**src/rtl/id_ex_stage_if.sv**
```systemverilog
// Decode-to-execute pipeline bus: upstream handshake + decoded payload, flush,
// and the downstream handshake + registered payload.
interface id_ex_stage_if #(
    parameter int DATA_W = 32
);
    logic              id_valid;
    logic              id_ready;
    logic [DATA_W-1:0] id_pc;
    logic [DATA_W-1:0] id_rs1;
    logic [DATA_W-1:0] id_rs2;
    logic [DATA_W-1:0] id_imm;
    logic [4:0]        id_rd;
    logic [6:0]        id_op;
    logic [2:0]        id_f3;
    logic [3:0]        id_alu_op;
    logic              flush;
    logic              ex_valid;
    logic              ex_ready;
    logic [DATA_W-1:0] ex_pc;
    logic [DATA_W-1:0] ex_rs1;
    logic [DATA_W-1:0] ex_rs2;
    logic [DATA_W-1:0] ex_imm;
    logic [4:0]        ex_rd;
    logic [6:0]        ex_op;
    logic [2:0]        ex_f3;
    logic [3:0]        ex_alu_op;

    // Stage-side view.
    modport slave (
        input  id_valid, id_pc, id_rs1, id_rs2, id_imm, id_rd, id_op, id_f3, id_alu_op,
        input  flush, ex_ready,
        output id_ready, ex_valid,
        output ex_pc, ex_rs1, ex_rs2, ex_imm, ex_rd, ex_op, ex_f3, ex_alu_op
    );

    // Environment-side view (decode driver + execute sink).
    modport master (
        output id_valid, id_pc, id_rs1, id_rs2, id_imm, id_rd, id_op, id_f3, id_alu_op,
        output flush, ex_ready,
        input  id_ready, ex_valid,
        input  ex_pc, ex_rs1, ex_rs2, ex_imm, ex_rd, ex_op, ex_f3, ex_alu_op
    );
endinterface

```
**src/rtl/id_ex_stage.sv**
```systemverilog
// ID/EX pipeline register. Default: single entry, id_ready = !ex_valid || ex_ready.
// Define ID_EX_SKID_BUF_EN for a two-entry skid buffer with a registered id_ready.
module id_ex_stage #(
    parameter int DATA_W = 32
) (
    input logic          clk,
    input logic          rst_n,
    id_ex_stage_if.slave bus
);
    localparam int PW = 4*DATA_W + 19;

    logic [PW-1:0] in_w;
    logic [PW-1:0] out_q;
    logic          valid_q;
    logic          push;
    logic          pop;

    assign in_w = {bus.id_pc, bus.id_rs1, bus.id_rs2, bus.id_imm,
                   bus.id_rd, bus.id_op, bus.id_f3, bus.id_alu_op};
    assign {bus.ex_pc, bus.ex_rs1, bus.ex_rs2, bus.ex_imm,
            bus.ex_rd, bus.ex_op, bus.ex_f3, bus.ex_alu_op} = out_q;
    assign bus.ex_valid = valid_q;

    assign push = bus.id_valid && bus.id_ready;
    assign pop  = valid_q && bus.ex_ready;

`ifdef ID_EX_SKID_BUF_EN
    typedef enum logic [1:0] {EMPTY, ONE, FULL} state_t;

    state_t        state_q;
    logic [PW-1:0] skid_q;
    logic          ready_q;

    assign bus.id_ready = ready_q;

    // ready_q mirrors "skid empty" so ex_ready never reaches id_ready combinationally.
    always_ff @(posedge clk or negedge rst_n) begin
        if (!rst_n) begin
            state_q <= EMPTY;
            valid_q <= 1'b0;
            ready_q <= 1'b1;
            out_q   <= '0;
            skid_q  <= '0;
        end else if (bus.flush) begin
            state_q <= EMPTY;
            valid_q <= 1'b0;
            ready_q <= 1'b1;
            out_q   <= '0;
            skid_q  <= '0;
        end else begin
            case (state_q)
                EMPTY: begin
                    if (push) begin
                        out_q   <= in_w;
                        valid_q <= 1'b1;
                        state_q <= ONE;
                    end
                end
                ONE: begin
                    if (push && pop) begin
                        out_q <= in_w;
                    end else if (push) begin
                        skid_q  <= in_w;
                        ready_q <= 1'b0;
                        state_q <= FULL;
                    end else if (pop) begin
                        valid_q <= 1'b0;
                        state_q <= EMPTY;
                    end
                end
                FULL: begin
                    if (pop) begin
                        out_q   <= skid_q;
                        ready_q <= 1'b1;
                        state_q <= ONE;
                    end
                end
                default: begin
                    state_q <= EMPTY;
                    valid_q <= 1'b0;
                    ready_q <= 1'b1;
                end
            endcase
        end
    end
`else
    logic [PW-1:0] out_d;
    logic          valid_d;

    assign bus.id_ready = !valid_q || bus.ex_ready;

    always_comb begin
        out_d   = out_q;
        valid_d = valid_q;
        if (bus.flush) begin
            out_d   = '0;
            valid_d = 1'b0;
        end else if (push) begin
            out_d   = in_w;
            valid_d = 1'b1;
        end else if (pop) begin
            valid_d = 1'b0;
        end
    end

    always_ff @(posedge clk or negedge rst_n) begin
        if (!rst_n) begin
            out_q   <= '0;
            valid_q <= 1'b0;
        end else begin
            out_q   <= out_d;
            valid_q <= valid_d;
        end
    end
`endif

endmodule
```
**src/flat_wrapper.sv**
```systemverilog
// flat-port wrapper written by rule: the top's interface ports become plain ports
module id_ex_stage_flat 
#(
    parameter int DATA_W = 32
)
  (clk, rst_n, bus_id_valid, bus_id_pc, bus_id_rs1, bus_id_rs2, bus_id_imm, bus_id_rd, bus_id_op, bus_id_f3, bus_id_alu_op, bus_flush, bus_ex_ready, bus_id_ready, bus_ex_valid, bus_ex_pc, bus_ex_rs1, bus_ex_rs2, bus_ex_imm, bus_ex_rd, bus_ex_op, bus_ex_f3, bus_ex_alu_op);
  id_ex_stage_if #(.DATA_W(DATA_W)) bus_i ();
  input logic clk;
  input logic rst_n;
  input wire logic [$bits(bus_i.id_valid)-1:0] bus_id_valid;
  input wire logic [$bits(bus_i.id_pc)-1:0] bus_id_pc;
  input wire logic [$bits(bus_i.id_rs1)-1:0] bus_id_rs1;
  input wire logic [$bits(bus_i.id_rs2)-1:0] bus_id_rs2;
  input wire logic [$bits(bus_i.id_imm)-1:0] bus_id_imm;
  input wire logic [$bits(bus_i.id_rd)-1:0] bus_id_rd;
  input wire logic [$bits(bus_i.id_op)-1:0] bus_id_op;
  input wire logic [$bits(bus_i.id_f3)-1:0] bus_id_f3;
  input wire logic [$bits(bus_i.id_alu_op)-1:0] bus_id_alu_op;
  input wire logic [$bits(bus_i.flush)-1:0] bus_flush;
  input wire logic [$bits(bus_i.ex_ready)-1:0] bus_ex_ready;
  output wire logic [$bits(bus_i.id_ready)-1:0] bus_id_ready;
  output wire logic [$bits(bus_i.ex_valid)-1:0] bus_ex_valid;
  output wire logic [$bits(bus_i.ex_pc)-1:0] bus_ex_pc;
  output wire logic [$bits(bus_i.ex_rs1)-1:0] bus_ex_rs1;
  output wire logic [$bits(bus_i.ex_rs2)-1:0] bus_ex_rs2;
  output wire logic [$bits(bus_i.ex_imm)-1:0] bus_ex_imm;
  output wire logic [$bits(bus_i.ex_rd)-1:0] bus_ex_rd;
  output wire logic [$bits(bus_i.ex_op)-1:0] bus_ex_op;
  output wire logic [$bits(bus_i.ex_f3)-1:0] bus_ex_f3;
  output wire logic [$bits(bus_i.ex_alu_op)-1:0] bus_ex_alu_op;
  assign bus_i.id_valid = bus_id_valid;
  assign bus_i.id_pc = bus_id_pc;
  assign bus_i.id_rs1 = bus_id_rs1;
  assign bus_i.id_rs2 = bus_id_rs2;
  assign bus_i.id_imm = bus_id_imm;
  assign bus_i.id_rd = bus_id_rd;
  assign bus_i.id_op = bus_id_op;
  assign bus_i.id_f3 = bus_id_f3;
  assign bus_i.id_alu_op = bus_id_alu_op;
  assign bus_i.flush = bus_flush;
  assign bus_i.ex_ready = bus_ex_ready;
  assign bus_id_ready = bus_i.id_ready;
  assign bus_ex_valid = bus_i.ex_valid;
  assign bus_ex_pc = bus_i.ex_pc;
  assign bus_ex_rs1 = bus_i.ex_rs1;
  assign bus_ex_rs2 = bus_i.ex_rs2;
  assign bus_ex_imm = bus_i.ex_imm;
  assign bus_ex_rd = bus_i.ex_rd;
  assign bus_ex_op = bus_i.ex_op;
  assign bus_ex_f3 = bus_i.ex_f3;
  assign bus_ex_alu_op = bus_i.ex_alu_op;
  id_ex_stage #(.DATA_W(DATA_W)) u_core (.clk(clk), .rst_n(rst_n), .bus(bus_i));
endmodule
```
**config.mk**
```make
export PLATFORM = asap7
export DESIGN_NAME = id_ex_stage_flat
export DESIGN_NICKNAME = d
export VERILOG_FILES = /design/src/rtl/id_ex_stage_if.sv /design/src/rtl/id_ex_stage.sv /design/src/flat_wrapper.sv
export SDC_FILE = /design/constraint.sdc
export NUM_CORES = 1
export LEC_CHECK = 0
export ABC_AREA = 1
export BUFFER_PORTS_ARGS = -buffer_cell BUFx3_ASAP7_75t_R
export CORE_ASPECT_RATIO = 2
export CORE_MARGIN = 3
export CORE_UTILIZATION = 25
export CORNER = WC
export CTS_CLUSTER_SIZE = 14
export DETAILED_ROUTE_END_ITERATION = 12
export PLACE_DENSITY_LB_ADDON = 0.1
export SLEW_MARGIN = 20
export SYNTH_ARGS = -nofsm -noshare
export SYNTH_HDL_FRONTEND = slang
export SYNTH_SLANG_ARGS = --single-unit
```
**constraint.sdc**
```tcl
# times in ps, capacitances in fF
create_clock -name clk -period 435 [get_ports clk]
set_input_delay 21.75 -clock clk [delete_from_list [all_inputs] [get_ports clk]]
set_output_delay 21.75 -clock clk [all_outputs]
set_load 5 [all_outputs]
```
==> summary.txt, run 1 <==
Run status
  • Status: finished, final reports clean

Finish
  • Leading cell type in the layout, fill and taps excluded: BUFx2
  • Layout Nets: around 2.0k
  • Most used cells in the layout excluding fill and tap cells: 356 x BUFx2, 308 x BUFx3, 247 x INVx1
  • Number of diodes: 0
  • Final core occ: 0.359
  • # fillers: 3,177
  • Area delta synth->final: 41.7%
  • Layout cell share with drive strength beyond 1: 0.482

Place
  • DP HPWL: 3230 um
  • RD Place Congestion: 0.536
  • Buffers added on ports: 300

Timing
  • Max Clock Freq: between 2 and 2.5 GHz
  • Slew Viols, Final: 0
  • Final setup fails: 0
  • Minimum clock period: 408 ps
  • Hold Vio Cnt, Final: 0
  • Period utilisation layout: 0.937
  • Hold Slack: 7.52 ps
  • Worst Skew: 7.70 ps
  • Worst-margin pin slew: 223 ps
  • Slew margin rel.: 0.304
  • Setup total negative slack: 0 ps
  • Unrepaired setup endpoints after global routing: no

Setup path
  • Critical Path Max Stage Delay: roughly 110 ps
  • Crit-path slowest cell: DFFASRHQNx1
  • Setup CP Type: reg -> reg
  • Arrival time at the worst endpoint: a little under 500 ps
  • CP startpoint: u_core.bus.ex_valid
  • Reg-to-Reg Start: u_core.bus.ex_valid
  • CP max FO: 12
  • CP endpoint kind: flip-flop
  • Kind of start point of the critical path: flip-flop
  • Required @ worst endpoint: just over 500 ps
  • Crit-path cells: OAI21x1 -> BUFx6f -> BUFx2 -> NAND3x1 -> NAND2x2
  • Worst Path Buf+Inv: 2
  • Delay-heaviest family, CP: buffers and inverters

Yosys
  • Seq/Total Area, Yosys: 0.357
  • Syn avg cell area: roughly 0.14 um^2
  • Post-synth top area share: 0.357
  • Yosys warns: 1
  • Seq cells post-synth: 148
  • Post-Syn Area: 157 um^2
  • Most area-consuming cells after synthesis: DFFASRHQNx1 36%, NAND3x1 15%, NAND2x2 14%, AOI21x1 11%, NAND2x1 8.2%
  • Largest area contributor in the netlist: DFFASRHQNx1
  • Cells after synthesis: around 1.1k
  • Synth unique cells: 19

CTS
  • Clock Sinks: around 150
  • CTS buffer count: 17
  • Clock tree buffer depth: 2
  • Clock root buffer: BUFx8
  • H-tree Lvls: 4
  • Worst skew pair latency: around 120 ps
  • Post-CTS setup buffers: 0
  • TritonCTS clock tree: done
  • Clock transition at path regs: 20 ps

GRT
  • First-pass GRT wire length: 6520 um
  • Largest net degree at the start of global routing: between 70 and 80
  • GRT overflow: 0
  • GRT Util Overall: 0.0534
  • Vias in the first global route: 11.2k

Floorplan
  • Die Y: around 41 um
  • Core Area: 622 um^2
  • Area of the die: 985 um^2
  • Top-Level Pins: 301
  • Initial Utilization: 0.253
  • # rows: 130
  • Width of the die: 23.7 um

Power
  • Leakage: 2.29 uW
  • Worst vdd ir: 2.87 mV
  • Fraction of power spent switching nets: 0.364
  • NetSw: 359 uW
  • Power density cells: 4420 nW/um^2
  • Share of power burned in registers: 0.264
  • Internal: 624 uW
  • Clock share of power: 0.395
  • Comb power frac: 0.341

Drt
  • Via count: 11.5k
  • Residual DRC: 0
  • Antenna-violating nets left: 0
  • Routed WL: 4200 um
  • 1st-pass router iterations: 6
  • Initial DRC count: 175
  • Vias per cell: 5.29
  • DR WL/cell: between 1.5 and 2 um

Flow run
  • MaxCap Viol Count: 0

Hold path
  • Worst Hold Launch: bus_id_rs1[5]
  • Worst Hold Class: in -> reg
-- path summary, 6_finish.rpt --
check                      slack (ps)  depth (start not counted)                 to
min                                 8                          7   u_core.out_q[88]
max in group asynchronous         324                          5  u_core.out_q[129]
max                                27                          5   u_core.out_q[74]
min in group asynchronous           8                          5  u_core.out_q[109]
min reg2reg                       114                          3  u_core.out_q[133]
max reg2reg                        27                          5   u_core.out_q[74]
-- power groups by stage --
stage / sequential [uW] / combinational (uW) / clock, uW
2_1_floorplan: 264 / 223 / 0
3_3_place_gp: 265 / 301 / 0
3_5_place_dp: 265 / 302 / 0
4_1_cts: 261 / 343 / 403
5_1_grt: 262 / 358 / 413
6_report: 261 / 336 / 389
-- per-layer routing --
metal | vias to the layer above | track usage | wire length, um
M1 | 4681 | - | -
M7 | - | 0 | 0
M3 | 439 | 0.0880 | 1670
M5 | 0 | 0.0224 | 216
M2 | 6226 | 0.116 | 1690
M4 | 105 | 0.0395 | 624
M6 | 0 | 0 | 0
-- state kept, by name, indices dropped and copies added, names as in the netlist --
signal,count
u_core.bus.ex_valid,1
u_core.out_q,147
-- Yosys cell counts (all sizes together) --
cell type,instances
AOI21,147
BUF,81
DFFASRHQN,148
INV,297
NAND2,294
NAND3,147
NOR2,1
OA21,1
OAI21,1
TIEHI,1
-- through the flow --
stage	area (um^2)	cells	total power [uW]	setup WS, ps
2_1_floorplan	164	1265	487	115
3_3_place_gp	192	1800	566	22.3
3_5_place_dp	192	1800	567	12.6
4_1_cts	223	2163	1010	7.86
5_1_grt	223	2164	1030	2.45
6_report	223	2164	986	27.4
-- repair_timing --
item | in CTS | in global routing
endpoints found under the hold margin | 203 | 1
hold buffers | 332 | 1
endpoints found under the setup margin | 0 | 8
-- tightest hold or removal path: cells and delay by family --
family / cells / cell delay (ps)
and+or+nand+nor: 2 / 27
buffers and inverters: 4 / 86
AOI/OAI and AO/OA: 1 / 15
-- layout make-up --
type                    instances  area (um^2)  share of cell area
clock inverters                10         1.08             0.00484
inverters                     297         13.9              0.0622
clock buffers                  21         5.96              0.0267
tie cells                     148         6.47              0.0290
repair buffers                689         56.6               0.254
well taps                     260         7.58              0.0340
multi-input cells             591         75.3               0.338
flip-flops and latches        148         56.1               0.252
-- cell families (layout without fill, tap and decap cells) --
| kind of cell | count (synthesis) | count (layout) | synth area share |
|---|---|---|---|
| simple gates | 442 | 442 | 0.368 |
| other cells | 1 | 148 | 0.000278 |
| buf+inv | 378 | 1017 | 0.164 |
| compound gates | 149 | 149 | 0.110 |
| flops | 148 | 148 | 0.357 |
(Power assumes the default switching activity.)
==> inputs of run 2 (changes only) <==
Settings changed: PLACE_DENSITY_LB_ADDON 0.1 to not set.
Clock period 435 ps to 370 ps, I/O delays scaled along.
==> summary.txt, run 2 (same netlist as run 1, synthesis figures left out) <==
CTS
  • CTS buffer count: 17 (unchanged)
  • Worst skew pair latency: 115 ps (was 116 ps)
  • Clock root buffer: BUFx8 (unchanged)
  • H-tree Lvls: 4 (unchanged)
  • Post-CTS setup buffers: 0 (unchanged)
  • TritonCTS clock tree: done (unchanged)
  • Clock transition at path regs: 19 ps (was 20 ps)
  • Clock Sinks: 148 (unchanged)
  • Clock tree buffer depth: 2 (unchanged)

Drt
  • Vias per cell: 5.30 (was 5.29)
  • Top Layer Used: M5 (unchanged)
  • Initial DRC count: 182 (was 175)
  • M4 WL: 623 um (was 624 um)
  • Residual DRC: 0 (unchanged)
  • 1st-pass router iterations: 4 (was 6)
  • Via count: 11.8k (was 11.5k)
  • Wire length on M2: 1450 um (was 1690 um)
  • Antenna-violating nets left: 0 (unchanged)
  • Routed WL: 4190 um (was 4200 um)
  • Routed wl M3: 1920 um (was 1670 um)
  • DR WL/cell: 1.88 um (was 1.94 um)

Timing
  • Worst-margin pin slew: 147 ps (was 223 ps)
  • Period utilisation layout: 0.967 (was 0.937)
  • Unrepaired setup endpoints after global routing: no (unchanged)
  • Setup total negative slack: 0 ps (unchanged)
  • Max Clock Freq: 2.79 GHz (was 2.45 GHz)
  • Slew Viols, Final: 0 (unchanged)
  • Hold Slack: 8.73 ps (was 7.52 ps)
  • Final setup fails: 0 (unchanged)
  • Minimum clock period: 358 ps (was 408 ps)
  • Slew margin rel.: 0.540 (was 0.304)
  • Worst Skew: 7.13 ps (was 7.70 ps)
  • Hold Vio Cnt, Final: 0 (unchanged)

Floorplan
  • Top-Level Pins: 301 (unchanged)
  • Core Area: 622 um^2 (unchanged)
  • Area of the die: 985 um^2 (unchanged)
  • Width of the die: 23.7 um (unchanged)
  • Die Y: 41.5 um (unchanged)
  • Initial Utilization: 0.253 (unchanged)
  • # rows: 130 (unchanged)

Power
  • Power density cells: 5240 nW/um^2 (was 4420 nW/um^2)
  • Internal: 778 uW (was 624 uW)
  • Share of power burned in registers: 0.254 (was 0.264)
  • Fraction of power spent switching nets: 0.352 (was 0.364)
  • NetSw: 425 uW (was 359 uW)
  • Leakage: 2.41 uW (was 2.29 uW)
  • Clock share of power: 0.405 (was 0.395)
  • Comb power frac: 0.341 (about the same)
  • Worst vdd ir: 3.39 mV (was 2.87 mV)

Setup path
  • Most used cell, CP: BUFx6f
  • CP startpoint: u_core.bus.ex_valid (unchanged)
  • Worst R2R End: u_core.out_q[13] (was u_core.out_q[74])
  • Worst reg2reg setup slack: 12 ps (was 27 ps)
  • Reg-to-Reg Start: u_core.bus.ex_valid (unchanged)
  • CP endpoint kind: flip-flop (unchanged)
  • Critical Path Max Stage Delay: 97 ps (was 107 ps)
  • Levels on crit path: 5 (unchanged)
  • Crit-path cells: OAI21x1 -> BUFx6f -> BUFx6f -> NAND3x1 -> NAND2x2 (was OAI21x1 -> BUFx6f -> BUFx2 -> NAND3x1 -> NAND2x2)
  • Kind of start point of the critical path: flip-flop (unchanged)
  • Arrival time at the worst endpoint: 438 ps (was 489 ps)
  • Setup CP Type: reg -> reg (unchanged)
  • Required @ worst endpoint: 450 ps (was 516 ps)
  • R2R depth: 5 (unchanged)
  • Delay-heaviest family, CP: buffers and inverters (unchanged)
  • Worst Path Buf+Inv: 2 (unchanged)
  • Worst setup path endpoint: u_core.out_q[13] (was u_core.out_q[74])
  • Crit-path slowest cell: DFFASRHQNx1 (unchanged)
  • CP max FO: 24 (was 12)

Place
  • Buffers added on ports: 300 (unchanged)
  • Cell count after placement: 1,826 (was 1,800)
  • DP HPWL: 3230 um (about the same)
  • RD Place Congestion: 0.555 (was 0.536)

Flow run
  • MaxCap Viol Count: 0 (unchanged)

GRT
  • First-pass GRT wire length: 6490 um (was 6520 um)
  • Largest net degree at the start of global routing: 62 (was 73)
  • GRT overflow: 0 (unchanged)
  • Vias in the first global route: 11.9k (was 11.2k)
  • GRT Util Overall: 0.0527 (was 0.0534)

Finish
  • Biggest register: u_core.out_q (unchanged)
  • Number of diodes: 0 (unchanged)
  • Max reg flops: 147 (unchanged)
  • Fin cells: 2,227 (was 2,164)
  • Leading cell type in the layout, fill and taps excluded: BUFx2 (unchanged)
  • Area delta synth->final: 46.0% (was 41.7%)
  • Layout cell share with drive strength beyond 1: 0.499 (was 0.482)
  • Most used cells in the layout excluding fill and tap cells: 392 x BUFx2, 313 x BUFx3, 246 x INVx1 (was 356 x BUFx2, 308 x BUFx3, 247 x INVx1)
  • Layout Nets: 2,106 (was 2,044)

Run status
  • Status: finished, final reports clean (unchanged)

Hold path
  • Worst Hold Class: in -> reg (unchanged)
  • Worst Hold Launch: bus_id_rs1[5] (unchanged)
==> run 2: timing repair <==
| action | CTS | global route |
|---|---|---|
| hold buffers | 369 | 0 |
| setup endpoints to repair | 0 | 4 |
| endpoints found under the hold margin | 222 | 0 |
==> run 2: worst min-delay path by stage <==
stage	to	slack, ps	cells after the start
after global placement	u_core.out_q[116]	41	1
after floorplan	u_core.bus.ex_valid	-10	0
final	u_core.out_q[88]	9	7
after CTS	u_core.out_q[18]	0.003	7
after detailed placement	u_core.out_q[114]	41	1
after global routing	u_core.out_q[88]	1	7
==> run 2: area by class of cell <==
class                      count  area [um^2]
tie                          148         6.47
sequential                   148         56.1
clock buffer                  25         6.79
tap                          260         7.58
clock inverter                 7        0.889
timing repair buffer         751         62.7
multi-input combinational    591         75.3
fill                        2816          392
inverter                     297         13.9
==> run 2: worst reg2reg max path: stages, from the launching register on <==
cell and delay (ps):
DFFASRHQNx1 97, OAI21x1 43, BUFx6f 50, BUFx6f 67, NAND3x1 42, NAND2x2 24
==> run 2: power groups by stage <==
stage | Sequential [uW] | Clock (uW) | Combinational (uW)
final | 306 | 487 | 411
after global routing | 308 | 514 | 433
after CTS | 307 | 500 | 415
after detailed placement | 312 | 0 | 362
after global placement | 311 | 0 | 359
after floorplan | 311 | 0 | 262
==> run 2: per-layer routing <==
| layer | GRT usage | vias to the layer above |
|---|---|---|
| M1 | - | 4806 |
| M2 | 0.101 | 6357 |
| M3 | 0.100 | 527 |
| M4 | 0.0387 | 116 |
| M5 | 0.0196 | 0 |
| M6 | 0 | 0 |
| M7 | 0 | - |
==> run 2: per-stage QoR <==
stage           util  area [um^2]  power [uW]  setup WS, ps
3_5_place_dp   0.313          195         673          20.6
4_1_cts        0.369          229        1220         0.450
6_report       0.370          230        1200          12.2
3_3_place_gp   0.313          195         671          22.8
5_1_grt        0.370          230        1260         0.379
2_1_floorplan      -          164         573          49.9
==> inputs of run 3 (changes only) <==
Settings changed: ABC_AREA 1 to not set.
==> summary.txt, run 3 <==
Run status
  • Status: finished, final reports clean (unchanged)

Setup path
  • Arrival time at the worst endpoint: 446 ps (was 438 ps)
  • CP max FO: 17 (was 24)
  • Required @ worst endpoint: 455 ps (was 450 ps)
  • Kind of start point of the critical path: flip-flop (unchanged)
  • Setup CP Type: reg -> reg (unchanged)
  • CP endpoint kind: flip-flop (unchanged)

Finish
  • Area delta synth->final: 70.4% (was 46.0%)
  • Most used cells in the layout excluding fill and tap cells: 490 x BUFx2, 304 x BUFx3, 149 x INVx1 (was 392 x BUFx2, 313 x BUFx3, 246 x INVx1)
  • Layout Nets: 1,875 (was 2,106)
  • Max reg flops: 147 (unchanged)
  • # fillers: 2,100 (was 2,816)
  • Layout cell share with drive strength beyond 1: 0.574 (was 0.499)
  • Register area: 56.1 um^2 (unchanged)
  • Post-route cell area: 192 um^2 (was 230 um^2)
  • Multi-input logic area: 43.2 um^2 (was 75.3 um^2)
  • Leading cell type in the layout, fill and taps excluded: BUFx2 (unchanged)
  • Fin cells: 1,956 (was 2,227)
  • Number of diodes: 0 (unchanged)
  • Biggest register: u_core.out_q (unchanged)

Drt
  • Initial DRC count: 151 (was 182)
  • 1st-pass router iterations: 4 (unchanged)
  • Vias per cell: 5.20 (was 5.30)
  • DR WL/cell: 1.93 um (was 1.88 um)
  • Routed WL: 3780 um (was 4190 um)
  • Residual DRC: 0 (unchanged)
  • Antenna-violating nets left: 0 (unchanged)
  • Via count: 10.2k (was 11.8k)

Timing
  • Final setup fails: 0 (unchanged)
  • Max Clock Freq: 2.77 GHz (was 2.79 GHz)
  • Period utilisation layout: 0.975 (was 0.967)
  • Hold Vio Cnt, Final: 0 (unchanged)
  • Hold Slack: 3.62 ps (was 8.73 ps)
  • Slew Viols, Final: 0 (unchanged)
  • Worst Skew: 8.56 ps (was 7.13 ps)
  • Minimum clock period: 361 ps (was 358 ps)
  • Worst-margin pin slew: 149 ps (was 147 ps)
  • Slew margin rel.: 0.536 (was 0.540)

Place
  • Buffers added on ports: 300 (unchanged)
  • RD Place Congestion: 0.536 (was 0.555)
  • Cell count after placement: 1,441 (was 1,826)
  • Dpl cell area: 149 um^2 (was 195 um^2)
  • DP HPWL: 2780 um (was 3230 um)

Yosys
  • Most area-consuming cells after synthesis: DFFASRHQNx1 50%, AOI21x1 15%, OR2x2 11%, NAND2x1 11%, INVx1 5.8% (was DFFASRHQNx1 36%, NAND3x1 15%, NAND2x2 14%, AOI21x1 11%, NAND2x1 8.2%)
  • Syn avg cell area: 0.142 um^2 (was 0.141 um^2)
  • Synth top cells by count: 149 x INVx1, 148 x AOI21x1, 148 x DFFASRHQNx1, 148 x OR2x2, 147 x NAND2x1 (was 247 x INVx1, 148 x DFFASRHQNx1)
  • Seq cells post-synth: 148 (unchanged)
  • Most common cell in the netlist: INVx1 (unchanged)
  • Synth unique cells: 12 (was 19)
  • Asr flop ratio synth: 1.00 (unchanged)
  • Seq/Total Area, Yosys: 0.498 (was 0.357)
  • Yosys warns: 1 (unchanged)
  • Cells after synthesis: 793 (was 1,118)
  • Post-Syn Area: 113 um^2 (was 157 um^2)
  • Largest area contributor in the netlist: DFFASRHQNx1 (unchanged)
  • Synth Flop Type: DFFASRHQNx1 (unchanged)
  • Post-synth top area share: 0.498 (was 0.357)

GRT
  • GRT overflow: 0 (unchanged)
  • Vias in the first global route: 9,566 (was 11.9k)
  • Grt M2 use: 0.0962 (was 0.101)
  • Grt M3 use: 0.113 (was 0.100)
  • Gr busiest metal: M3 (was M2)
  • First-pass GRT wire length: 5410 um (was 6490 um)
  • Largest net degree at the start of global routing: 61 (was 62)
  • GRT Util Overall: 0.0578 (was 0.0527)
  • M4 Resource Use GR: 0.0445 (was 0.0387)

CTS
  • Clock root buffer: BUFx8 (unchanged)
  • Clock tree buffer depth: 2 (unchanged)
  • Worst skew pair latency: 114 ps (was 115 ps)
  • CTS buffer count: 17 (unchanged)
  • H-tree Lvls: 4 (unchanged)
  • Clock transition at path regs: 19 ps (about the same)
  • TritonCTS clock tree: done (unchanged)
  • Clock Sinks: 148 (unchanged)

Power
  • Comb power frac: 0.286 (was 0.341)
  • Share of power burned in registers: 0.267 (was 0.254)
  • NetSw: 329 uW (was 425 uW)
  • Pwr Total: 1040 uW (was 1200 uW)
  • Fraction of power spent switching nets: 0.315 (was 0.352)
  • Clock share of power: 0.447 (was 0.405)
  • Worst vdd ir: 3.10 mV (was 3.39 mV)
  • Leakage: 2.26 uW (was 2.41 uW)
  • Power density cells: 5430 nW/um^2 (was 5240 nW/um^2)
  • Internal: 712 uW (was 778 uW)

Flow run
  • MaxCap Viol Count: 0 (unchanged)

Floorplan
  • Core Area: 444 um^2 (was 622 um^2)
  • Area of the die: 757 um^2 (was 985 um^2)
  • Width of the die: 21.0 um (was 23.7 um)
  • Die Y: 36.0 um (was 41.5 um)
  • Top-Level Pins: 301 (unchanged)
  • # rows: 110 (was 130)
  • Initial Utilization: 0.254 (was 0.253)

Hold path
  • Worst Hold Class: in -> reg (unchanged)
run 3: cell count changes after synthesis, sizes merged:
cell | before | now
OAI21 | 1 | 0
NAND3 | 147 | 0
NAND2 | 294 | 147
OR2 | 0 | 148
AOI21 | 147 | 148
NOR2 | 1 | 0
INV | 297 | 149
BUF | 81 | 51
run 3: final cells by class:
type                            instances  share of cell area
Clock buffer                           26              0.0346
Clock inverter                          6             0.00251
Inverter                              149              0.0340
Multi-Input combinational cell        444               0.225
Sequential cell                       148               0.292
Tap cell                              220              0.0334
Tie cell                              148              0.0337
Timing Repair Buffer                  815               0.344
run 3: per-stage QoR:
step | worst slack (ps) | util | setup TNS (ps)
after floorplan | 46.1 | - | 0
after global placement | 23.3 | 0.335 | 0
after detailed placement | 20.1 | 0.335 | 0
after CTS | 5.64 | 0.400 | 0
after global routing | -3.00 | 0.432 | -4.76
final | 9.33 | 0.432 | 0
run 3: final timing paths:
path | slack, ps | cells past startpoint | end | from
min in group asynchronous | 8 | 5 | u_core.out_q[17] | rst_n
worst min-delay path | 4 | 6 | u_core.out_q[21] | bus_id_imm[2]
worst min register to register | 105 | 2 | u_core.out_q[102] | u_core.out_q[102]
max in group asynchronous | 278 | 5 | u_core.out_q[3] | rst_n
worst max-delay path | 9 | 7 | u_core.out_q[39] | u_core.bus.ex_valid
worst max register to register | 9 | 7 | u_core.out_q[39] | u_core.bus.ex_valid
run 3: cell families after synthesis:
group                  share of synthesized area
and+or+nand+nor                            0.229
buffers and inverters                      0.118
AOI/OAI and AO/OA                          0.154
DFF                                        0.498
other                                   0.000388
run 3: worst max-delay path, stage by stage (launching register included):
cell         delay [ps]
DFFASRHQNx1          92
OA21x2               51
BUFx12f              38
BUFx6f               45
NAND2x1              18
BUFx2                32
AOI21x1              16
BUFx2                31
run 3: layer usage:
metal,wire (um),vias to the layer above,share of wire
M4,592,157,0.16
M5,248,2,0.066
M2,1080,5425,0.29
M6,0,0,0
M3,1850,541,0.49
M7,0,-,0
M1,-,4050,-
run 3: repair_timing:
action	CTS	global route
endpoints found under the setup margin	0	15
setup buffers	0	1
hold buffers	296	186
hold endpoints to repair	227	83
run 3: power by group through the flow:
stage                     combinational [uW]  clock (uW)  sequential, uW
after CTS                                271         476             279
after global routing                     314         490             280
after floorplan                          149           0             281
after detailed placement                 228           0             283
after global placement                   227           0             283
final                                    298         466             279
